$ cat config.mk
export PLATFORM = asap7
export DESIGN_NAME = rc4_prga_stream
export DESIGN_NICKNAME = d
export VERILOG_FILES = /design/src/rtl/rc4_pkg.sv /design/src/rtl/rc4_prga_stream.sv
export SDC_FILE = /design/constraint.sdc
export NUM_CORES = 1
export LEC_CHECK = 0
export ABC_AREA = 1
export BUFFER_PORTS_ARGS = -buffer_cell BUFx4_ASAP7_75t_R
export CAP_MARGIN = 20
export CORE_MARGIN = 1
export CORE_UTILIZATION = 35
export CORNER = BC
export DETAILED_ROUTE_END_ITERATION = 7
export GPL_ROUTABILITY_DRIVEN = 0
export GPL_TIMING_DRIVEN = 0
export PLACE_DENSITY = 0.54
export SLEW_MARGIN = 20
export SYNTH_ARGS = -nofsm -noshare
export SYNTH_HDL_FRONTEND = slang
export SYNTH_SLANG_ARGS = --single-unit
export TNS_END_PERCENT = 50
$ cat constraint.sdc
# times in ps, capacitances in fF
create_clock -name clok -period 270 [get_ports clok]
set_clock_uncertainty 10 [all_clocks]
set_input_delay 27 -clock clok [delete_from_list [all_inputs] [get_ports clok]]
set_output_delay 27 -clock clok [all_outputs]
set_load 0.5 [all_outputs]
$ cat src/rtl/rc4_pkg.sv
// rc4_pkg -- definitions shared by the RC4 stream blocks (key schedule,
// PRGA stream, character checker).
//   S_AW      : S-box RAM address width
//   MSG_AW    : message ROM/RAM address width
//   K_W       : byte-index width (one extra bit so k can reach MSG_LEN)
//   MSG_LEN_DEFAULT : default number of message bytes per pass
//   state_t / ST_* : PRGA stream FSM state encoding
package rc4_pkg;

  localparam int S_AW            = 8;
  localparam int MSG_AW          = 5;
  localparam int K_W             = 6;
  localparam int MSG_LEN_DEFAULT = 32;

  typedef logic [3:0] state_t;

  localparam state_t ST_IDLE     = 4'd0;
  localparam state_t ST_RD_SI    = 4'd1;
  localparam state_t ST_WT_SI    = 4'd2;
  localparam state_t ST_RD_SJ    = 4'd3;
  localparam state_t ST_WT_SJ    = 4'd4;
  localparam state_t ST_WR_SI    = 4'd5;
  localparam state_t ST_WR_SJ    = 4'd6;
  localparam state_t ST_RD_F     = 4'd7;
  localparam state_t ST_WT_F     = 4'd8;
  localparam state_t ST_WR_DEC   = 4'd9;
  localparam state_t ST_PRESENT  = 4'd10;
  localparam state_t ST_WAIT_ACK = 4'd11;
  localparam state_t ST_DONE     = 4'd12;

endpackage

$ cat src/rtl/rc4_prga_stream.sv
// rc4_prga_stream -- RC4 pseudo-random generation and decryption of one
// message pass, one byte at a time, handshaked with a character checker.
//
// Ports
//   clok           : clock, rising edge
//   resetm         : asynchronous active-low reset
//   start          : pulse in IDLE, begins a pass (S RAM already scheduled)
//   start_over     : abort from any state back to IDLE
//   compared_char  : checker accepted char_out (only honoured in WAIT_ACK)
//   s_addr/s_wdata/s_wren/s_rdata : S RAM port, read data 1 cycle after addr
//   enc_addr/enc_rdata : encrypted message ROM, data 1 cycle after addr
//   dec_addr/dec_wdata/dec_wren   : decrypted message RAM write port
//   new_char       : one-cycle pulse, char_out holds a fresh byte
//   char_out       : decrypted byte k, held until the next new_char
//   char_count     : current byte index k (MSG_LEN once done)
//   pass_done      : level, every byte produced and accepted
//
// All outputs are registers. Each one is loaded on the edge that enters
// the state in which it must be visible, so a RAM address presented in
// RD_xx is answered during the following WT_xx cycle.
module rc4_prga_stream
  import rc4_pkg::*;
#(
  parameter int MSG_LEN = MSG_LEN_DEFAULT
) (
  input  logic              clok,
  input  logic              resetm,
  input  logic              start,
  input  logic              start_over,
  input  logic              compared_char,
  output logic [S_AW-1:0]   s_addr,
  output logic [7:0]        s_wdata,
  output logic              s_wren,
  input  logic [7:0]        s_rdata,
  output logic [MSG_AW-1:0] enc_addr,
  input  logic [7:0]        enc_rdata,
  output logic [MSG_AW-1:0] dec_addr,
  output logic [7:0]        dec_wdata,
  output logic              dec_wren,
  output logic              new_char,
  output logic [7:0]        char_out,
  output logic [K_W-1:0]    char_count,
  output logic              pass_done
);

  state_t         state;
  logic [7:0]     i;
  logic [7:0]     j;
  logic [7:0]     si;
  logic [7:0]     sj;
  logic [7:0]     f;
  logic [7:0]     enc_q;
  logic [K_W-1:0] k;
  logic [K_W-1:0] k_inc;

  assign k_inc      = k + 1'b1;
  assign char_count = k;

  always_ff @(posedge clok or negedge resetm) begin
    if (!resetm) begin
      state     <= ST_IDLE;
      i         <= '0;
      j         <= '0;
      si        <= '0;
      sj        <= '0;
      f         <= '0;
      enc_q     <= '0;
      k         <= '0;
      s_addr    <= '0;
      s_wdata   <= '0;
      s_wren    <= 1'b0;
      enc_addr  <= '0;
      dec_addr  <= '0;
      dec_wdata <= '0;
      dec_wren  <= 1'b0;
      new_char  <= 1'b0;
      char_out  <= '0;
      pass_done <= 1'b0;
    end else begin
      // Strobes are single-cycle unless a state explicitly re-arms them.
      s_wren   <= 1'b0;
      dec_wren <= 1'b0;
      new_char <= 1'b0;

      if (start_over) begin
        // Abort wins over everything; strobes already cleared above so no
        // RAM write follows the abort.
        state     <= ST_IDLE;
        pass_done <= 1'b0;
      end else begin
        case (state)
          ST_IDLE: begin
            if (start) begin
              // i, j, k restart at 0; i is pre-incremented for the first read.
              i      <= 8'd1;
              j      <= '0;
              k      <= '0;
              s_addr <= 8'd1;
              state  <= ST_RD_SI;
            end
          end
          ST_RD_SI: state <= ST_WT_SI;
          ST_WT_SI: begin
            si     <= s_rdata;
            j      <= j + s_rdata;
            s_addr <= j + s_rdata;
            state  <= ST_RD_SJ;
          end
          ST_RD_SJ: state <= ST_WT_SJ;
          ST_WT_SJ: begin
            // Swap step 1: S[i] <= S[j].
            sj      <= s_rdata;
            s_addr  <= i;
            s_wdata <= s_rdata;
            s_wren  <= 1'b1;
            state   <= ST_WR_SI;
          end
          ST_WR_SI: begin
            // Swap step 2: S[j] <= old S[i].
            s_addr  <= j;
            s_wdata <= si;
            s_wren  <= 1'b1;
            state   <= ST_WR_SJ;
          end
          ST_WR_SJ: begin
            // Keystream lookup and ciphertext fetch share one wait cycle.
            s_addr   <= si + sj;
            enc_addr <= k[MSG_AW-1:0];
            state    <= ST_RD_F;
          end
          ST_RD_F: state <= ST_WT_F;
          ST_WT_F: begin
            f         <= s_rdata;
            enc_q     <= enc_rdata;
            dec_addr  <= k[MSG_AW-1:0];
            dec_wdata <= s_rdata ^ enc_rdata;
            dec_wren  <= 1'b1;
            state     <= ST_WR_DEC;
          end
          ST_WR_DEC: begin
            char_out <= f ^ enc_q;
            new_char <= 1'b1;
            state    <= ST_PRESENT;
          end
          ST_PRESENT: state <= ST_WAIT_ACK;
          ST_WAIT_ACK: begin
            if (compared_char) begin
              k <= k_inc;
              if (k_inc == K_W'(MSG_LEN)) begin
                pass_done <= 1'b1;
                state     <= ST_DONE;
              end else begin
                i      <= i + 8'd1;
                s_addr <= i + 8'd1;
                state  <= ST_RD_SI;
              end
            end
          end
          ST_DONE: state <= ST_DONE;
          default: state <= ST_IDLE;
        endcase
      end
    end
  end

endmodule

# Yosys cells after proc, flatten, opt, wreduce, memory -nomap -nowiden
# Cells that the tools add are included.
# totals
reg_bits	104
word_cells	90
# op_classes
n_addsub	4
n_eq_ne	18
n_mux	26
bitwise	3
reduce_logical	21
# ops
cell	count
$pmux W4 S13	1
$pmux W8 S2	3
$pmux W8 S6	1
$mux W8	4
$eq A4 B4 Y1 const B	5
$add A8 B8 Y8	2
$eq A4 B3 Y1 const B	4
$mux W4	4
$xor A8 B8 Y8	2
$reduce_and A2 Y1	7
$mux W6	2
$pmux W6 S2	1
$reduce_bool A2 Y1	6
$mux W1	10
$reduce_and A5 Y1	2
$add A8 B1 Y8 const B	1
$eq A4 B2 Y1 const B	2
$add A6 B1 Y6 const B	1
$eq A6 B6 Y1 const B	1
$ne A2 B2 Y1 const B	3
$ne A3 B3 Y1 const B	2
$reduce_and A3 Y1	2
$reduce_bool A6 Y1	1
$eq A4 B1 Y1 const B	1
4 further kinds	4

# Longest topological paths before layout
# Gate-level depths: netlist of run 1.
# depth
depth_word	6
ltp_mapped	11
depth_no_buf	11

# Least setup slack after synthesis of run 1
# No wires, ideal clock.
# synth_path
kind	register -> register
start	register j[0]
end	register s_addr[5]
arrival_ps	213.9
required_ps	245.0
slack_ps	31.2
path_stages_with_launch	11
cell_sequence	DFFASRHQNx1 -> NOR2x1 -> FAx1 -> INVx1 -> FAx1 -> INVx1 -> AO21x1 -> XOR2x2 -> NOR2x1 -> NOR2x1 -> AOI21x1
# synth_via
elab_chain_cells	2
# synth_rtl
element	line	text
start: declaration	rc4_prga_stream.sv:48	logic [7:0] j;
start signal: assignment	rc4_prga_stream.sv:105	j <= j + s_rdata;
$add A8 B8 Y8	rc4_prga_stream.sv:106	s_addr <= j + s_rdata;
$pmux W8 S6	rc4_prga_stream.sv:91	case (state)
end signal: assignment	rc4_prga_stream.sv:106	
end signal: assignment	rc4_prga_stream.sv:113	s_addr <= i;
end signal: assignment	rc4_prga_stream.sv:120	s_addr <= j;
end: declaration	rc4_prga_stream.sv:31	output logic [S_AW-1:0] s_addr,
# No other way between the ends.
# A chain may end at the register's enable or synchronous reset.

# Worst setup path in the final report of run 1
# layout_path
start	register state[3]
end	register sj[6]
# layout_via
elab_chain_cells	2
# layout_rtl
element	line	text
start: declaration	rc4_prga_stream.sv:46	state_t state;
start signal: assignment	rc4_prga_stream.sv:61	state <= ST_IDLE;
start signal: assignment	rc4_prga_stream.sv:88	state <= ST_IDLE;
start signal: assignment	rc4_prga_stream.sv:99	state <= ST_RD_SI;
$eq A4 B3 Y1	rc4_prga_stream.sv:91	
$reduce_and A2 Y1 (no source line)	-	
end signal: assignment	rc4_prga_stream.sv:112	sj <= s_rdata;
end: declaration	rc4_prga_stream.sv:50	logic [7:0] sj;
# No other way between the ends.

==> impl_results.html, run 1 <==
<table>
<tr><th>Metric</th><th>Value</th></tr>
<tr><th colspan="2">Die</th></tr>
<tr><td>Area of the die</td><td>329.8 µm²</td></tr>
<tr><td>Count of pins on the block boundary</td><td>73</td></tr>
<tr><td>Row count</td><td>59</td></tr>
<tr><td>Y dimension of the die</td><td>18.16 µm</td></tr>
<tr><td>Initial standard-cell utilization of the core</td><td>35.66%</td></tr>
<tr><td>Width of the chip</td><td>18.16 µm</td></tr>
<tr><td>Floorplan Core Area</td><td>256.3 µm²</td></tr>
<tr><th colspan="2">Critical path</th></tr>
<tr><td>Worst path arrival time</td><td>287 ps</td></tr>
<tr><td>Launch point of the worst path</td><td>state[3]$_DFFE_PN0P_</td></tr>
<tr><td>Max FO, Critical Path</td><td>10</td></tr>
<tr><td>Critical path class</td><td>flop to flop</td></tr>
<tr><td>CP Buf/Inv Count</td><td>2</td></tr>
<tr><td>Critical path required time</td><td>299 ps</td></tr>
<tr><td>Reg2reg setup slack</td><td>12 ps</td></tr>
<tr><td>Worst-path cell chain</td><td>INVx2 -&gt; NOR2x2 -&gt; NAND2x1 -&gt; NOR2x2 -&gt; BUFx2 -&gt; NOR2x1 -&gt; AO21x1</td></tr>
<tr><td>Slowest Stage Delay on Critical Path</td><td>65 ps</td></tr>
<tr><td>Reg-to-reg critical path startpoint</td><td>state[3]$_DFFE_PN0P_</td></tr>
<tr><td>Critical path endpoint category</td><td>flop</td></tr>
<tr><td>Critical path startpoint category</td><td>flop</td></tr>
<tr><td>Max stage delay cell, worst path</td><td>DFFASRHQNx1_ASAP7_75t_R</td></tr>
<tr><td>Cell type with the highest occurrence count on the critical path</td><td>NOR2x2_ASAP7_75t_R</td></tr>
<tr><td>CP top delay family</td><td>simple AND/OR/NAND/NOR gates</td></tr>
<tr><th colspan="2">Finish</th></tr>
<tr><td>Final standard cell area without fillers</td><td>112.9 µm²</td></tr>
<tr><td>Count of antenna diodes in the layout</td><td>0</td></tr>
<tr><td>Fill cell count</td><td>1,370</td></tr>
<tr><td>Fraction of layout cells with a size suffix above 1</td><td>27.88%</td></tr>
<tr><td>Signed area change from the synthesized netlist to the final layout</td><td>23.56%</td></tr>
<tr><td>Final net count</td><td>923</td></tr>
<tr><th colspan="2">Logic synthesis</th></tr>
<tr><td>Distinct cell type count of the synthesized netlist</td><td>38</td></tr>
<tr><td>Area of the mapped netlist</td><td>91.40 µm²</td></tr>
<tr><td>Main synth FF type</td><td>DFFASRHQNx1_ASAP7_75t_R</td></tr>
<tr><td>Share of flip-flops with an asynchronous set or reset after synthesis</td><td>100.0%</td></tr>
<tr><td>Number of register bits inferred by synthesis</td><td>104</td></tr>
<tr><td>Post-Syn Area per Cell</td><td>0.1360 µm²</td></tr>
<tr><td>Count of mapped cells out of synthesis</td><td>672</td></tr>
<tr><td>Sequential cell area fraction in the yosys report</td><td>43.13%</td></tr>
<tr><td>Synth warn</td><td>1</td></tr>
<tr><th colspan="2">Routing</th></tr>
<tr><td>Remaining design rule violation count</td><td>0</td></tr>
<tr><td>Drt total wl</td><td>1.944 mm</td></tr>
<tr><td>Number of vias after detailed routing</td><td>6,259</td></tr>
<tr><td>Routed M2 length</td><td>846 µm</td></tr>
<tr><td>Drt first-iter violations</td><td>107</td></tr>
<tr><td>Detailed-routed wire length on M3</td><td>945 µm</td></tr>
<tr><td>Top routing layer used</td><td>M5</td></tr>
<tr><td>Vias per cell</td><td>6.124</td></tr>
<tr><td>M4 wire len</td><td>107 µm</td></tr>
<tr><td>Pre-antenna DRT Iters</td><td>3</td></tr>
<tr><td>DR WL/cell</td><td>1.902 µm</td></tr>
<tr><td>Number of nets with antenna violations after detailed routing</td><td>0</td></tr>
<tr><th colspan="2">Place</th></tr>
<tr><td>Area after DPL</td><td>106.4 µm²</td></tr>
<tr><td>Number of port buffers</td><td>69</td></tr>
<tr><td>Sum of net half-perimeters after detailed placement</td><td>1.435 mm</td></tr>
<tr><th colspan="2">Clocking</th></tr>
<tr><td>Post-cts resize count</td><td>0</td></tr>
<tr><td>Number of H-tree levels</td><td>3</td></tr>
<tr><td>Inserted Clock Buffers</td><td>9</td></tr>
<tr><td>Clock tree from TritonCTS</td><td>built</td></tr>
<tr><td>Clock root cell</td><td>BUFx4_ASAP7_75t_R</td></tr>
<tr><td>Clock transition at path regs</td><td>26 ps</td></tr>
<tr><td>Longest Clk Path Bufs</td><td>2</td></tr>
<tr><td>Clock net sink count</td><td>104</td></tr>
<tr><td>Clock latency of the later-clocked register in the worst-skew pair</td><td>54 ps</td></tr>
<tr><th colspan="2">Power</th></tr>
<tr><td>NetSw</td><td>1.149 mW</td></tr>
<tr><td>Peak supply drop</td><td>0.008691 V</td></tr>
<tr><td>Cell Int Power</td><td>1.739 mW</td></tr>
<tr><td>Part of the power in the clock network</td><td>12.4%</td></tr>
<tr><td>Net Sw Frac</td><td>39.78%</td></tr>
<tr><td>PwrDens</td><td>25,570 nW/µm²</td></tr>
<tr><td>Lkg Pwr</td><td>59.08 nW</td></tr>
<tr><td>Comb pwr share</td><td>51.6%</td></tr>
<tr><td>Sequential group share of total power</td><td>36.1%</td></tr>
<tr><th colspan="2">Min path</th></tr>
<tr><td>Class of the tightest hold or removal check</td><td>primary input to flop</td></tr>
<tr><td>Hold_sp</td><td>compared_char</td></tr>
<tr><th colspan="2">Global routing</th></tr>
<tr><td>Maximum number of pins on one net before global-route repair</td><td>105</td></tr>
<tr><td>Congestion Overflow GR</td><td>0</td></tr>
<tr><td>Total GRT Usage</td><td>7.228%</td></tr>
<tr><td>Number of global-route vias before repair</td><td>5,682</td></tr>
<tr><td>Global-route wire length before repair</td><td>2.981 mm</td></tr>
<tr><th colspan="2">Timing</th></tr>
<tr><td>RSZ-0062 raised after global routing</td><td>no</td></tr>
<tr><td>Final Hold Fails</td><td>0</td></tr>
<tr><td>Min cycle time layout</td><td>257.7 ps</td></tr>
<tr><td>Slew Viols, Final</td><td>0</td></tr>
<tr><td>Final Setup Violations</td><td>0</td></tr>
<tr><td>Remaining max-slew budget at the tightest pin</td><td>69.83%</td></tr>
<tr><td>Highest attainable clock frequency</td><td>3880 MHz</td></tr>
<tr><td>Slew at the pin with the worst max-slew slack</td><td>96.55 ps</td></tr>
<tr><td>Final Cycle Share</td><td>95.45%</td></tr>
<tr><td>Final sum of negative setup slack</td><td>0 ps</td></tr>
<tr><th colspan="2">Job</th></tr>
<tr><td>Maxcap violations</td><td>0</td></tr>
<tr><th colspan="2">Run status</th></tr>
<tr><td>Status</td><td>completed</td></tr>
</table>
==> power by group through the flow <==
stage               clock (mW)  sequential [mW]  combinational, mW
global route             0.379             1.05               1.57
global placement             0             1.06               1.47
CTS                      0.365             1.05               1.49
floorplan                    0             1.04               1.17
finish                   0.357             1.04               1.49
detailed placement           0             1.06               1.48
==> metrics by stage <==
stage	hold slack, ps	total power [mW]	std cells	setup WS (ps)	utilization, %
2_1_floorplan	0.09650	2.205	775	31.17	-
3_3_place_gp	28.12	2.536	962	10.12	41.50
3_5_place_dp	28.37	2.537	962	9.824	41.50
4_1_cts	0.05122	2.903	1012	11.56	43.57
5_1_grt	1.150	3.001	1022	1.923	44.06
6_report	2.622	2.888	1022	12.29	44.06
==> layout make-up <==
| type | instances | area (µm²) | area share (%) |
|---|---|---|---|
| Tap cell | 118 | 3.441 | 3.047 |
| Clock inverter | 7 | 1.895 | 1.678 |
| Buffer | 25 | 2.056 | 1.820 |
| Clock buffer | 9 | 0.9185 | 0.8133 |
| Inverter | 118 | 5.351 | 4.738 |
| Multi-Input combinational cell | 424 | 44.53 | 39.43 |
| Timing Repair Buffer | 113 | 10.77 | 9.540 |
| Tie cell | 104 | 4.549 | 4.028 |
| Sequential cell | 104 | 39.42 | 34.91 |
==> path summary, 6_finish.rpt <==
check,cells past startpoint,to
worst min register to register,1,s_wdata[2]$_DFFE_PN0P_
min in group asynchronous,5,i[7]$_DFFE_PN0P_
worst max register to register,7,sj[6]$_DFFE_PN0P_
worst min-delay path,4,char_count[5]$_DFFE_PN0P_
max in group asynchronous,6,pass_done$_DFFE_PN0P_
worst max-delay path,7,sj[6]$_DFFE_PN0P_
==> registers in the layout, summed over array words and instances (netlist names) <==
name and flops:
char_count 6, dec_addr 5, sj 8, j 8
s_wdata 8, enc_q 8, state 4, new_char 1
enc_addr 5, dec_wdata 8, si 8, s_addr 8
dec_wren 1, char_out 8, s_wren 1, i 8
f 8, pass_done 1
==> worst register-to-register path: stages, from the launching register on <==
cell and delay (ps):
DFFASRHQNx1_ASAP7_75t_R 65, INVx2_ASAP7_75t_R 21, NOR2x2_ASAP7_75t_R 22, NAND2x1_ASAP7_75t_R 38
NOR2x2_ASAP7_75t_R 29, BUFx2_ASAP7_75t_R 37, NOR2x1_ASAP7_75t_R 12, AO21x1_ASAP7_75t_R 12
==> timing repair <==
action                                  CTS  global route
setup buffers                             0             2
hold endpoints to repair                 48            21
endpoints found under the setup margin    0             2
hold buffers                             34             6
==> cells in the mapped netlist (all sizes together) (6+ instances only) <==
cell type	instances	area, µm²
XOR2	30	4.811
BUF	25	2.056
DFFASRHQN	104	39.42
INV	118	5.351
OAI21	31	3.616
NOR2	110	10.03
AND2	15	1.371
AO22	10	1.312
NAND3	6	0.9623
OA21	16	1.633
AOI21	17	1.983
AO21	94	8.238
NAND2	51	5.045
AND3	16	1.400
==> logic make-up (layout without fill, tap and decap cells) <==
logic type	after synthesis	count (layout)	synth area share, %
other	1	104	0.04785
and+or+nand+nor	207	207	21.84
adders and majority gates	4	4	0.8135
AOI/OAI and AO/OA	180	180	20.27
DFF	104	104	43.13
buffers and inverters	143	272	8.103
xor gates and xnor gates	33	33	5.790
==> routing by layer <==
layer,global-route usage (%),vias to the layer above
M3,14.40,224
M6,0,0
M2,17.91,3524
M7,0,-
M4,1.740,52
M1,-,2459
M5,1.290,0
==> placed cells by master, fill, tap and decap left out, types with 14 or more instances in the layout <==
master	Yosys	routed
TIEHIx1_ASAP7_75t_R	1	104
BUFx2_ASAP7_75t_R	21	61
OA21x2_ASAP7_75t_R	16	16
INVx1_ASAP7_75t_R	108	108
DFFASRHQNx1_ASAP7_75t_R	104	104
AOI21x1_ASAP7_75t_R	17	17
XOR2x2_ASAP7_75t_R	30	30
AO21x1_ASAP7_75t_R	93	93
BUFx4_ASAP7_75t_R	0	78
NAND2x1_ASAP7_75t_R	41	41
AND2x2_ASAP7_75t_R	14	14
NOR2x1_ASAP7_75t_R	103	103
AND3x1_ASAP7_75t_R	16	16
OAI21x1_ASAP7_75t_R	31	31
Note: power is estimated with default switching activity, not from simulation.
==> run 2, diff against run 1 <==
--- a/config.mk
+++ b/config.mk
@@ -11,6 +11,7 @@
 export CORE_MARGIN = 1
 export CORE_UTILIZATION = 35
 export CORNER = BC
+export CTS_BUF_LIST = BUFx8_ASAP7_75t_R
 export DETAILED_ROUTE_END_ITERATION = 7
 export GPL_ROUTABILITY_DRIVEN = 0
 export GPL_TIMING_DRIVEN = 0
==> impl_results.html, run 2 (synthesis gave the netlist of run 1 again) <==
<table>
<tr><th>Metric</th><th>Value</th></tr>
<tr><th colspan="2">Critical path</th></tr>
<tr><td>Cell type with the highest occurrence count on the critical path</td><td>NOR2x2_ASAP7_75t_R</td></tr>
<tr><td>CP top delay family</td><td>simple AND/OR/NAND/NOR gates</td></tr>
<tr><td>Critical path class</td><td>flop to flop</td></tr>
<tr><td>Max stage delay cell, worst path</td><td>DFFASRHQNx1_ASAP7_75t_R</td></tr>
<tr><td>Slowest Stage Delay on Critical Path</td><td>62 ps (-2 ps)</td></tr>
<tr><td>Launch point of the worst path</td><td>state[3]$_DFFE_PN0P_</td></tr>
<tr><td>Reg-to-reg critical path startpoint</td><td>state[3]$_DFFE_PN0P_</td></tr>
<tr><td>Critical path required time</td><td>290 ps (-9 ps)</td></tr>
<tr><td>CP Buf/Inv Count</td><td>2 (unchanged)</td></tr>
<tr><td>Critical path endpoint category</td><td>flop</td></tr>
<tr><td>Worst-path cell chain</td><td>INVx2 -&gt; NOR2x2 -&gt; NAND2x1 -&gt; NOR2x2 -&gt; BUFx2 -&gt; NOR2x1 -&gt; AO21x1</td></tr>
<tr><td>Max FO, Critical Path</td><td>10 (unchanged)</td></tr>
<tr><td>Reg2reg setup slack</td><td>13 ps (about the same)</td></tr>
<tr><td>Worst path arrival time</td><td>276 ps (-10 ps)</td></tr>
<tr><td>Critical path startpoint category</td><td>flop</td></tr>
<tr><th colspan="2">Clocking</th></tr>
<tr><td>Inserted Clock Buffers</td><td>9 (unchanged)</td></tr>
<tr><td>Clock latency of the later-clocked register in the worst-skew pair</td><td>45 ps (-9 ps)</td></tr>
<tr><td>Post-cts resize count</td><td>0 (unchanged)</td></tr>
<tr><td>Number of H-tree levels</td><td>3 (unchanged)</td></tr>
<tr><td>Clock net sink count</td><td>104 (unchanged)</td></tr>
<tr><td>Clock tree from TritonCTS</td><td>built</td></tr>
<tr><td>Clock root cell</td><td>BUFx8_ASAP7_75t_R</td></tr>
<tr><td>Longest Clk Path Bufs</td><td>2 (unchanged)</td></tr>
<tr><td>Clock transition at path regs</td><td>20 ps (-6 ps)</td></tr>
<tr><th colspan="2">Power</th></tr>
<tr><td>Sequential group share of total power</td><td>35.3% (-0.8 points)</td></tr>
<tr><td>Peak supply drop</td><td>0.008085 V (-7.0%)</td></tr>
<tr><td>Total power draw</td><td>2.958 mW (+2.4%)</td></tr>
<tr><td>Comb pwr share</td><td>50.1% (-1.5 points)</td></tr>
<tr><td>Lkg Pwr</td><td>58.90 nW (-0.31%)</td></tr>
<tr><td>PwrDens</td><td>26,380 nW/µm² (+3.1%)</td></tr>
<tr><td>Part of the power in the clock network</td><td>14.6% (+2.2 points)</td></tr>
<tr><td>Net Sw Frac</td><td>38.95% (-0.83 points)</td></tr>
<tr><td>Cell Int Power</td><td>1.806 mW (+3.8%)</td></tr>
<tr><td>NetSw</td><td>1.152 mW (+0.28%)</td></tr>
<tr><th colspan="2">Finish</th></tr>
<tr><td>Most common cell after layout, fill and taps aside</td><td>INVx1_ASAP7_75t_R</td></tr>
<tr><td>Fraction of layout cells with a size suffix above 1</td><td>26.24% (-1.6 points)</td></tr>
<tr><td>Count of antenna diodes in the layout</td><td>0 (unchanged)</td></tr>
<tr><td>Signed area change from the synthesized netlist to the final layout</td><td>22.68%</td></tr>
<tr><td>Fill cell count</td><td>1,371 (+0.073%)</td></tr>
<tr><td>Number of non-filler instances in the completed layout</td><td>1,002 (-2.0%)</td></tr>
<tr><td>Leading cell types in the layout, fill and taps excluded</td><td>INVx1_ASAP7_75t_R (108), DFFASRHQNx1_ASAP7_75t_R (104), TIEHIx1_ASAP7_75t_R (104)</td></tr>
<tr><td>Final net count</td><td>903 (-2.2%)</td></tr>
<tr><th colspan="2">Timing</th></tr>
<tr><td>Final Setup Violations</td><td>0 (unchanged)</td></tr>
<tr><td>Remaining max-slew budget at the tightest pin</td><td>66.01% (-3.8 points)</td></tr>
<tr><td>Slew Viols, Final</td><td>0 (unchanged)</td></tr>
<tr><td>Final Hold Fails</td><td>0 (unchanged)</td></tr>
<tr><td>RSZ-0062 raised after global routing</td><td>no</td></tr>
<tr><td>Slew at the pin with the worst max-slew slack</td><td>108.8 ps (+12.21 ps)</td></tr>
<tr><td>Final sum of negative setup slack</td><td>0 ps (unchanged)</td></tr>
<tr><td>Highest attainable clock frequency</td><td>3898 MHz (+0.45%)</td></tr>
<tr><td>Final Cycle Share</td><td>95.02% (-0.43 points)</td></tr>
<tr><td>Worst slack on hold paths</td><td>2.292 ps (-0.3296 ps)</td></tr>
<tr><td>Min cycle time layout</td><td>256.5 ps (-1.165 ps)</td></tr>
<tr><th colspan="2">Place</th></tr>
<tr><td>Placed cell count</td><td>962 (unchanged)</td></tr>
<tr><td>Number of port buffers</td><td>69 (unchanged)</td></tr>
<tr><td>Sum of net half-perimeters after detailed placement</td><td>1.435 mm (unchanged)</td></tr>
<tr><th colspan="2">Die</th></tr>
<tr><td>Y dimension of the die</td><td>18.16 µm (unchanged)</td></tr>
<tr><td>Count of pins on the block boundary</td><td>73 (unchanged)</td></tr>
<tr><td>Initial standard-cell utilization of the core</td><td>35.66% (unchanged)</td></tr>
<tr><td>Width of the chip</td><td>18.16 µm (unchanged)</td></tr>
<tr><td>Floorplan Core Area</td><td>256.3 µm² (unchanged)</td></tr>
<tr><td>Row count</td><td>59 (unchanged)</td></tr>
<tr><td>Area of the die</td><td>329.8 µm² (unchanged)</td></tr>
<tr><th colspan="2">Min path</th></tr>
<tr><td>Class of the tightest hold or removal check</td><td>primary input to flop</td></tr>
<tr><td>Hold_sp</td><td>enc_rdata[0]</td></tr>
<tr><th colspan="2">Global routing</th></tr>
<tr><td>M3 global-route usage</td><td>13.88% (-0.52 points)</td></tr>
<tr><td>Number of global-route vias before repair</td><td>5,599 (-1.5%)</td></tr>
<tr><td>M4 GRT Util</td><td>1.332% (-0.41 points)</td></tr>
<tr><td>Global-route wire length before repair</td><td>2.925 mm (-1.9%)</td></tr>
<tr><td>Total GRT Usage</td><td>7.103% (-0.13 points)</td></tr>
<tr><td>Congestion Overflow GR</td><td>0 (unchanged)</td></tr>
<tr><td>Maximum number of pins on one net before global-route repair</td><td>105 (unchanged)</td></tr>
<tr><td>Busiest grt layer</td><td>M2</td></tr>
<tr><td>M2 global-route usage</td><td>17.68% (-0.24 points)</td></tr>
<tr><th colspan="2">Run status</th></tr>
<tr><td>Status</td><td>completed</td></tr>
<tr><th colspan="2">Job</th></tr>
<tr><td>Maxcap violations</td><td>0 (unchanged)</td></tr>
<tr><th colspan="2">Routing</th></tr>
<tr><td>Drt total wl</td><td>1.907 mm (-1.9%)</td></tr>
<tr><td>Vias per cell</td><td>6.164 (+0.64%)</td></tr>
<tr><td>Remaining design rule violation count</td><td>0 (unchanged)</td></tr>
<tr><td>Number of vias after detailed routing</td><td>6,176 (-1.3%)</td></tr>
<tr><td>Drt first-iter violations</td><td>82 (-23%)</td></tr>
<tr><td>Number of nets with antenna violations after detailed routing</td><td>0 (unchanged)</td></tr>
<tr><td>Pre-antenna DRT Iters</td><td>3 (unchanged)</td></tr>
<tr><td>DR WL/cell</td><td>1.903 µm (about the same)</td></tr>
</table>
==> run 2: worst paths after layout <==
path,cells past startpoint,endpoint
max in group asynchronous,5,enc_addr[2]$_DFFE_PN0P_
hold / removal,3,enc_q[0]$_DFFE_PN0P_
setup / recovery,7,sj[6]$_DFFE_PN0P_
min in group asynchronous,4,s_addr[2]$_DFFE_PN0P_
hold reg to reg,1,s_wdata[2]$_DFFE_PN0P_
setup reg to reg,7,sj[6]$_DFFE_PN0P_
==> run 2: worst register-to-register path, stage by stage (launching register included) <==
cell                     delay, ps
DFFASRHQNx1_ASAP7_75t_R         62
INVx2_ASAP7_75t_R               21
NOR2x2_ASAP7_75t_R              22
NAND2x1_ASAP7_75t_R             37
NOR2x2_ASAP7_75t_R              29
BUFx2_ASAP7_75t_R               37
NOR2x1_ASAP7_75t_R              12
AO21x1_ASAP7_75t_R              12
==> run 2: final cells by class <==
| cell class | count | area [µm²] | area share (%) |
|---|---|---|---|
| clock buffer | 9 | 1.575 | 1.404 |
| clock inverter | 7 | 1.895 | 1.690 |
| tap | 118 | 3.441 | 3.069 |
| timing repair buffer | 93 | 9.317 | 8.308 |
| multi-input combinational | 424 | 44.53 | 39.71 |
| sequential | 104 | 39.42 | 35.16 |
| buffer | 25 | 2.056 | 1.833 |
| tie | 104 | 4.549 | 4.057 |
| inverter | 118 | 5.351 | 4.772 |
==> run 2: what timing repair did <==
item,CTS,global route
setup endpoints to repair,0,1
setup buffers,0,2
hold buffers,17,3
endpoints found under the hold margin,29,12
==> run 2: power by group through the flow <==
stage | Clock [mW] | Sequential, mW | Combinational (mW)
final | 0.431 | 1.04 | 1.48
after floorplan | 0 | 1.04 | 1.17
after global placement | 0 | 1.06 | 1.47
after CTS | 0.441 | 1.05 | 1.49
after global routing | 0.455 | 1.06 | 1.56
after detailed placement | 0 | 1.06 | 1.48
==> run 2: through the flow <==
step | cell area [µm²] | utilization, % | setup slack, ps
after floorplan | 95.91 | - | 31.17
final | 112.1 | 43.74 | 13.46
after detailed placement | 106.4 | 41.50 | 9.824
after global placement | 106.4 | 41.50 | 10.12
after global routing | 112.1 | 43.74 | 3.493
after CTS | 111.1 | 43.34 | 12.43
==> run 2: metal layers <==
metal | vias to the layer above | wire length [µm] | part of all wire (%)
M7 | - | 0 | 0
M3 | 226 | 910 | 48
M4 | 54 | 104 | 5.5
M1 | 2419 | - | -
M5 | 0 | 55 | 2.9
M2 | 3477 | 837 | 44
M6 | 0 | 0 | 0
==> run 3, diff against run 2 <==
--- a/config.mk
+++ b/config.mk
@@ -15,6 +15,7 @@
 export DETAILED_ROUTE_END_ITERATION = 7
 export GPL_ROUTABILITY_DRIVEN = 0
 export GPL_TIMING_DRIVEN = 0
+export HOLD_SLACK_MARGIN = 10.0
 export PLACE_DENSITY = 0.54
 export SLEW_MARGIN = 20
 export SYNTH_ARGS = -nofsm -noshare
==> impl_results.html, run 3 (synthesis gave the netlist of run 1 again) <==
<table>
<tr><th>Metric</th><th>Value</th></tr>
<tr><th colspan="2">Run status</th></tr>
<tr><td>Status</td><td>completed</td></tr>
<tr><th colspan="2">Critical path</th></tr>
<tr><td>Max FO, Critical Path</td><td>10 (unchanged)</td></tr>
<tr><td>Critical path required time</td><td>290 ps (about the same)</td></tr>
<tr><td>Worst path arrival time</td><td>276 ps (about the same)</td></tr>
<tr><td>Critical path startpoint category</td><td>flop</td></tr>
<tr><td>Critical path endpoint category</td><td>flop</td></tr>
<tr><td>Critical path class</td><td>flop to flop</td></tr>
<tr><th colspan="2">Global routing</th></tr>
<tr><td>Number of global-route vias before repair</td><td>5,701 (+1.8%)</td></tr>
<tr><td>Maximum number of pins on one net before global-route repair</td><td>105 (unchanged)</td></tr>
<tr><td>Total GRT Usage</td><td>7.258% (+0.15 points)</td></tr>
<tr><td>Global-route wire length before repair</td><td>2.982 mm (+1.9%)</td></tr>
<tr><td>Congestion Overflow GR</td><td>0 (unchanged)</td></tr>
<tr><th colspan="2">Timing</th></tr>
<tr><td>Min cycle time layout</td><td>256.2 ps (-0.3171 ps)</td></tr>
<tr><td>Final Setup Violations</td><td>0 (unchanged)</td></tr>
<tr><td>Final Cycle Share</td><td>94.90% (-0.12 points)</td></tr>
<tr><td>Final Hold Fails</td><td>0 (unchanged)</td></tr>
<tr><td>Slew Viols, Final</td><td>0 (unchanged)</td></tr>
<tr><td>Highest attainable clock frequency</td><td>3903 MHz (+0.12%)</td></tr>
<tr><td>Remaining max-slew budget at the tightest pin</td><td>65.89% (-0.13 points)</td></tr>
<tr><td>Worst slack on hold paths</td><td>12.22 ps (+9.930 ps)</td></tr>
<tr><td>Setup slack after layout</td><td>13.77 ps (+0.3171 ps)</td></tr>
<tr><td>Slew at the pin with the worst max-slew slack</td><td>109.2 ps (+0.4033 ps)</td></tr>
<tr><td>Final sum of negative setup slack</td><td>0 ps (unchanged)</td></tr>
<tr><td>RSZ-0062 raised after global routing</td><td>no</td></tr>
<tr><th colspan="2">Die</th></tr>
<tr><td>Y dimension of the die</td><td>18.16 µm (unchanged)</td></tr>
<tr><td>Area of the die</td><td>329.8 µm² (unchanged)</td></tr>
<tr><td>Width of the chip</td><td>18.16 µm (unchanged)</td></tr>
<tr><td>Row count</td><td>59 (unchanged)</td></tr>
<tr><td>Count of pins on the block boundary</td><td>73 (unchanged)</td></tr>
<tr><td>Floorplan Core Area</td><td>256.3 µm² (unchanged)</td></tr>
<tr><td>Initial standard-cell utilization of the core</td><td>35.66% (unchanged)</td></tr>
<tr><th colspan="2">Place</th></tr>
<tr><td>Sum of net half-perimeters after detailed placement</td><td>1.435 mm (unchanged)</td></tr>
<tr><td>Number of port buffers</td><td>69 (unchanged)</td></tr>
<tr><td>Worst slack at placement</td><td>9.824 ps (unchanged)</td></tr>
<tr><th colspan="2">Power</th></tr>
<tr><td>NetSw</td><td>1.156 mW (+0.37%)</td></tr>
<tr><td>Lkg Pwr</td><td>59.76 nW (+1.5%)</td></tr>
<tr><td>Peak supply drop</td><td>0.008176 V (+1.1%)</td></tr>
<tr><td>Part of the power in the clock network</td><td>14.5% (about the same)</td></tr>
<tr><td>Sequential group share of total power</td><td>35.2% (about the same)</td></tr>
<tr><td>Net Sw Frac</td><td>38.98% (about the same)</td></tr>
<tr><td>Cell Int Power</td><td>1.811 mW (+0.27%)</td></tr>
<tr><td>Total power draw</td><td>2.967 mW (+0.31%)</td></tr>
<tr><td>Comb pwr share</td><td>50.3% (+0.2 points)</td></tr>
<tr><td>PwrDens</td><td>26,120 nW/µm² (-0.98%)</td></tr>
<tr><th colspan="2">Routing</th></tr>
<tr><td>Number of nets with antenna violations after detailed routing</td><td>0 (unchanged)</td></tr>
<tr><td>Remaining design rule violation count</td><td>0 (unchanged)</td></tr>
<tr><td>Detailed-routed wire length on M3</td><td>939 µm (+3.2%)</td></tr>
<tr><td>Number of vias after detailed routing</td><td>6,287 (+1.8%)</td></tr>
<tr><td>Vias per cell</td><td>6.152 (-0.19%)</td></tr>
<tr><td>Drt total wl</td><td>1.949 mm (+2.2%)</td></tr>
<tr><td>Drt first-iter violations</td><td>78 (-4.9%)</td></tr>
<tr><td>Routed M2 length</td><td>842 µm (+0.60%)</td></tr>
<tr><td>Top routing layer used</td><td>M5</td></tr>
<tr><td>DR WL/cell</td><td>1.907 µm (+0.20%)</td></tr>
<tr><td>M4 wire len</td><td>113 µm (+8.7%)</td></tr>
<tr><td>Pre-antenna DRT Iters</td><td>3 (unchanged)</td></tr>
<tr><th colspan="2">Clocking</th></tr>
<tr><td>Clock latency of the later-clocked register in the worst-skew pair</td><td>45 ps (about the same)</td></tr>
<tr><td>Clock root cell</td><td>BUFx8_ASAP7_75t_R</td></tr>
<tr><td>Clock net sink count</td><td>104 (unchanged)</td></tr>
<tr><td>Inserted Clock Buffers</td><td>9 (unchanged)</td></tr>
<tr><td>Clock transition at path regs</td><td>17 ps (-2 ps)</td></tr>
<tr><td>Post-cts resize count</td><td>0 (unchanged)</td></tr>
<tr><td>Clock tree from TritonCTS</td><td>built</td></tr>
<tr><td>Number of H-tree levels</td><td>3 (unchanged)</td></tr>
<tr><td>Longest Clk Path Bufs</td><td>2 (unchanged)</td></tr>
<tr><th colspan="2">Finish</th></tr>
<tr><td>Signed area change from the synthesized netlist to the final layout</td><td>24.28%</td></tr>
<tr><td>Fraction of layout cells with a size suffix above 1</td><td>27.88% (+1.6 points)</td></tr>
<tr><td>Storage cell area</td><td>39.42 µm² (unchanged)</td></tr>
<tr><td>Post-layout utilization of the core</td><td>44.31% (+0.57 points)</td></tr>
<tr><td>Most common cell after layout, fill and taps aside</td><td>INVx1_ASAP7_75t_R</td></tr>
<tr><td>Final net count</td><td>923 (+2.2%)</td></tr>
<tr><td>Area of combinational cells with multiple inputs</td><td>44.53 µm² (unchanged)</td></tr>
<tr><td>Count of antenna diodes in the layout</td><td>0 (unchanged)</td></tr>
<tr><td>Fill cell count</td><td>1,369 (-0.15%)</td></tr>
<tr><td>Leading cell types in the layout, fill and taps excluded</td><td>INVx1_ASAP7_75t_R (108), DFFASRHQNx1_ASAP7_75t_R (104), TIEHIx1_ASAP7_75t_R (104)</td></tr>
<tr><th colspan="2">Min path</th></tr>
<tr><td>Class of the tightest hold or removal check</td><td>primary input to flop</td></tr>
<tr><th colspan="2">Job</th></tr>
<tr><td>Maxcap violations</td><td>0 (unchanged)</td></tr>
</table>
==> run 3: changes by cell type in the layout (fill, tap and decap cells not counted) <==
cell               previous run  this run
BUFx2_ASAP7_75t_R            41        61
==> run 3: area by class of cell <==
type / instances / share of cell area, %
plain buffers: 25 / 1.810
clock buffers: 9 / 1.386
clock inverters: 7 / 1.669
inverters: 118 / 4.711
multi-input cells: 424 / 39.20
flip-flops and latches: 104 / 34.71
well taps: 118 / 3.029
tie cells: 104 / 4.005
repair buffers: 113 / 9.485
==> run 3: worst max-delay path, cell delays in order (launching register included) <==
cell,delay (ps)
DFFASRHQNx1_ASAP7_75t_R,62
INVx2_ASAP7_75t_R,20
NOR2x2_ASAP7_75t_R,22
NAND2x1_ASAP7_75t_R,37
NOR2x2_ASAP7_75t_R,29
BUFx2_ASAP7_75t_R,34
NOR2x1_ASAP7_75t_R,10
AO21x1_ASAP7_75t_R,12
==> run 3: path summary, 6_finish.rpt <==
path | start | to | slack (ps) | cells after the start
worst max-delay path | state[3]$_DFFE_PN0P_ | sj[6]$_DFFE_PN0P_ | 14 | 7
worst min-delay path | compared_char | char_count[5]$_DFFE_PN0P_ | 12 | 4
worst max register to register | state[3]$_DFFE_PN0P_ | sj[6]$_DFFE_PN0P_ | 14 | 7
worst min register to register | s_wdata[2]$_DFFE_PN0P_ | s_wdata[2]$_DFFE_PN0P_ | 28 | 1
max in group asynchronous | resetm | enc_addr[2]$_DFFE_PN0P_ | 147 | 7
min in group asynchronous | resetm | j[4]$_DFFE_PN0P_ | 15 | 5
==> run 3: per-layer routing <==
metal / vias up / global-route usage (%)
M6: 0 / 0
M5: 0 / 1.923
M7: - / 0
M4: 56 / 1.344
M2: 3534 / 17.99
M1: 2459 / -
M3: 238 / 14.30
==> run 3: power by group through the flow <==
stage	combinational, mW	clock, mW	sequential (mW)
after floorplan	1.17	0	1.04
after global placement	1.47	0	1.06
after detailed placement	1.48	0	1.06
after CTS	1.49	0.441	1.05
after global routing	1.57	0.455	1.06
final	1.49	0.432	1.04
==> run 3: timing repair <==
| item | 4_1_cts | 5_1_grt |
|---|---|---|
| hold buffers | 36 | 4 |
| hold endpoints to repair | 49 | 12 |
| setup buffers | 0 | 2 |
| endpoints found under the setup margin | 0 | 1 |
==> run 3: through the flow <==
step | instances | cell area [µm²]
after floorplan | 775 | 95.91
after global placement | 962 | 106.4
after detailed placement | 962 | 106.4
after CTS | 1014 | 112.5
after global routing | 1022 | 113.6
final | 1022 | 113.6
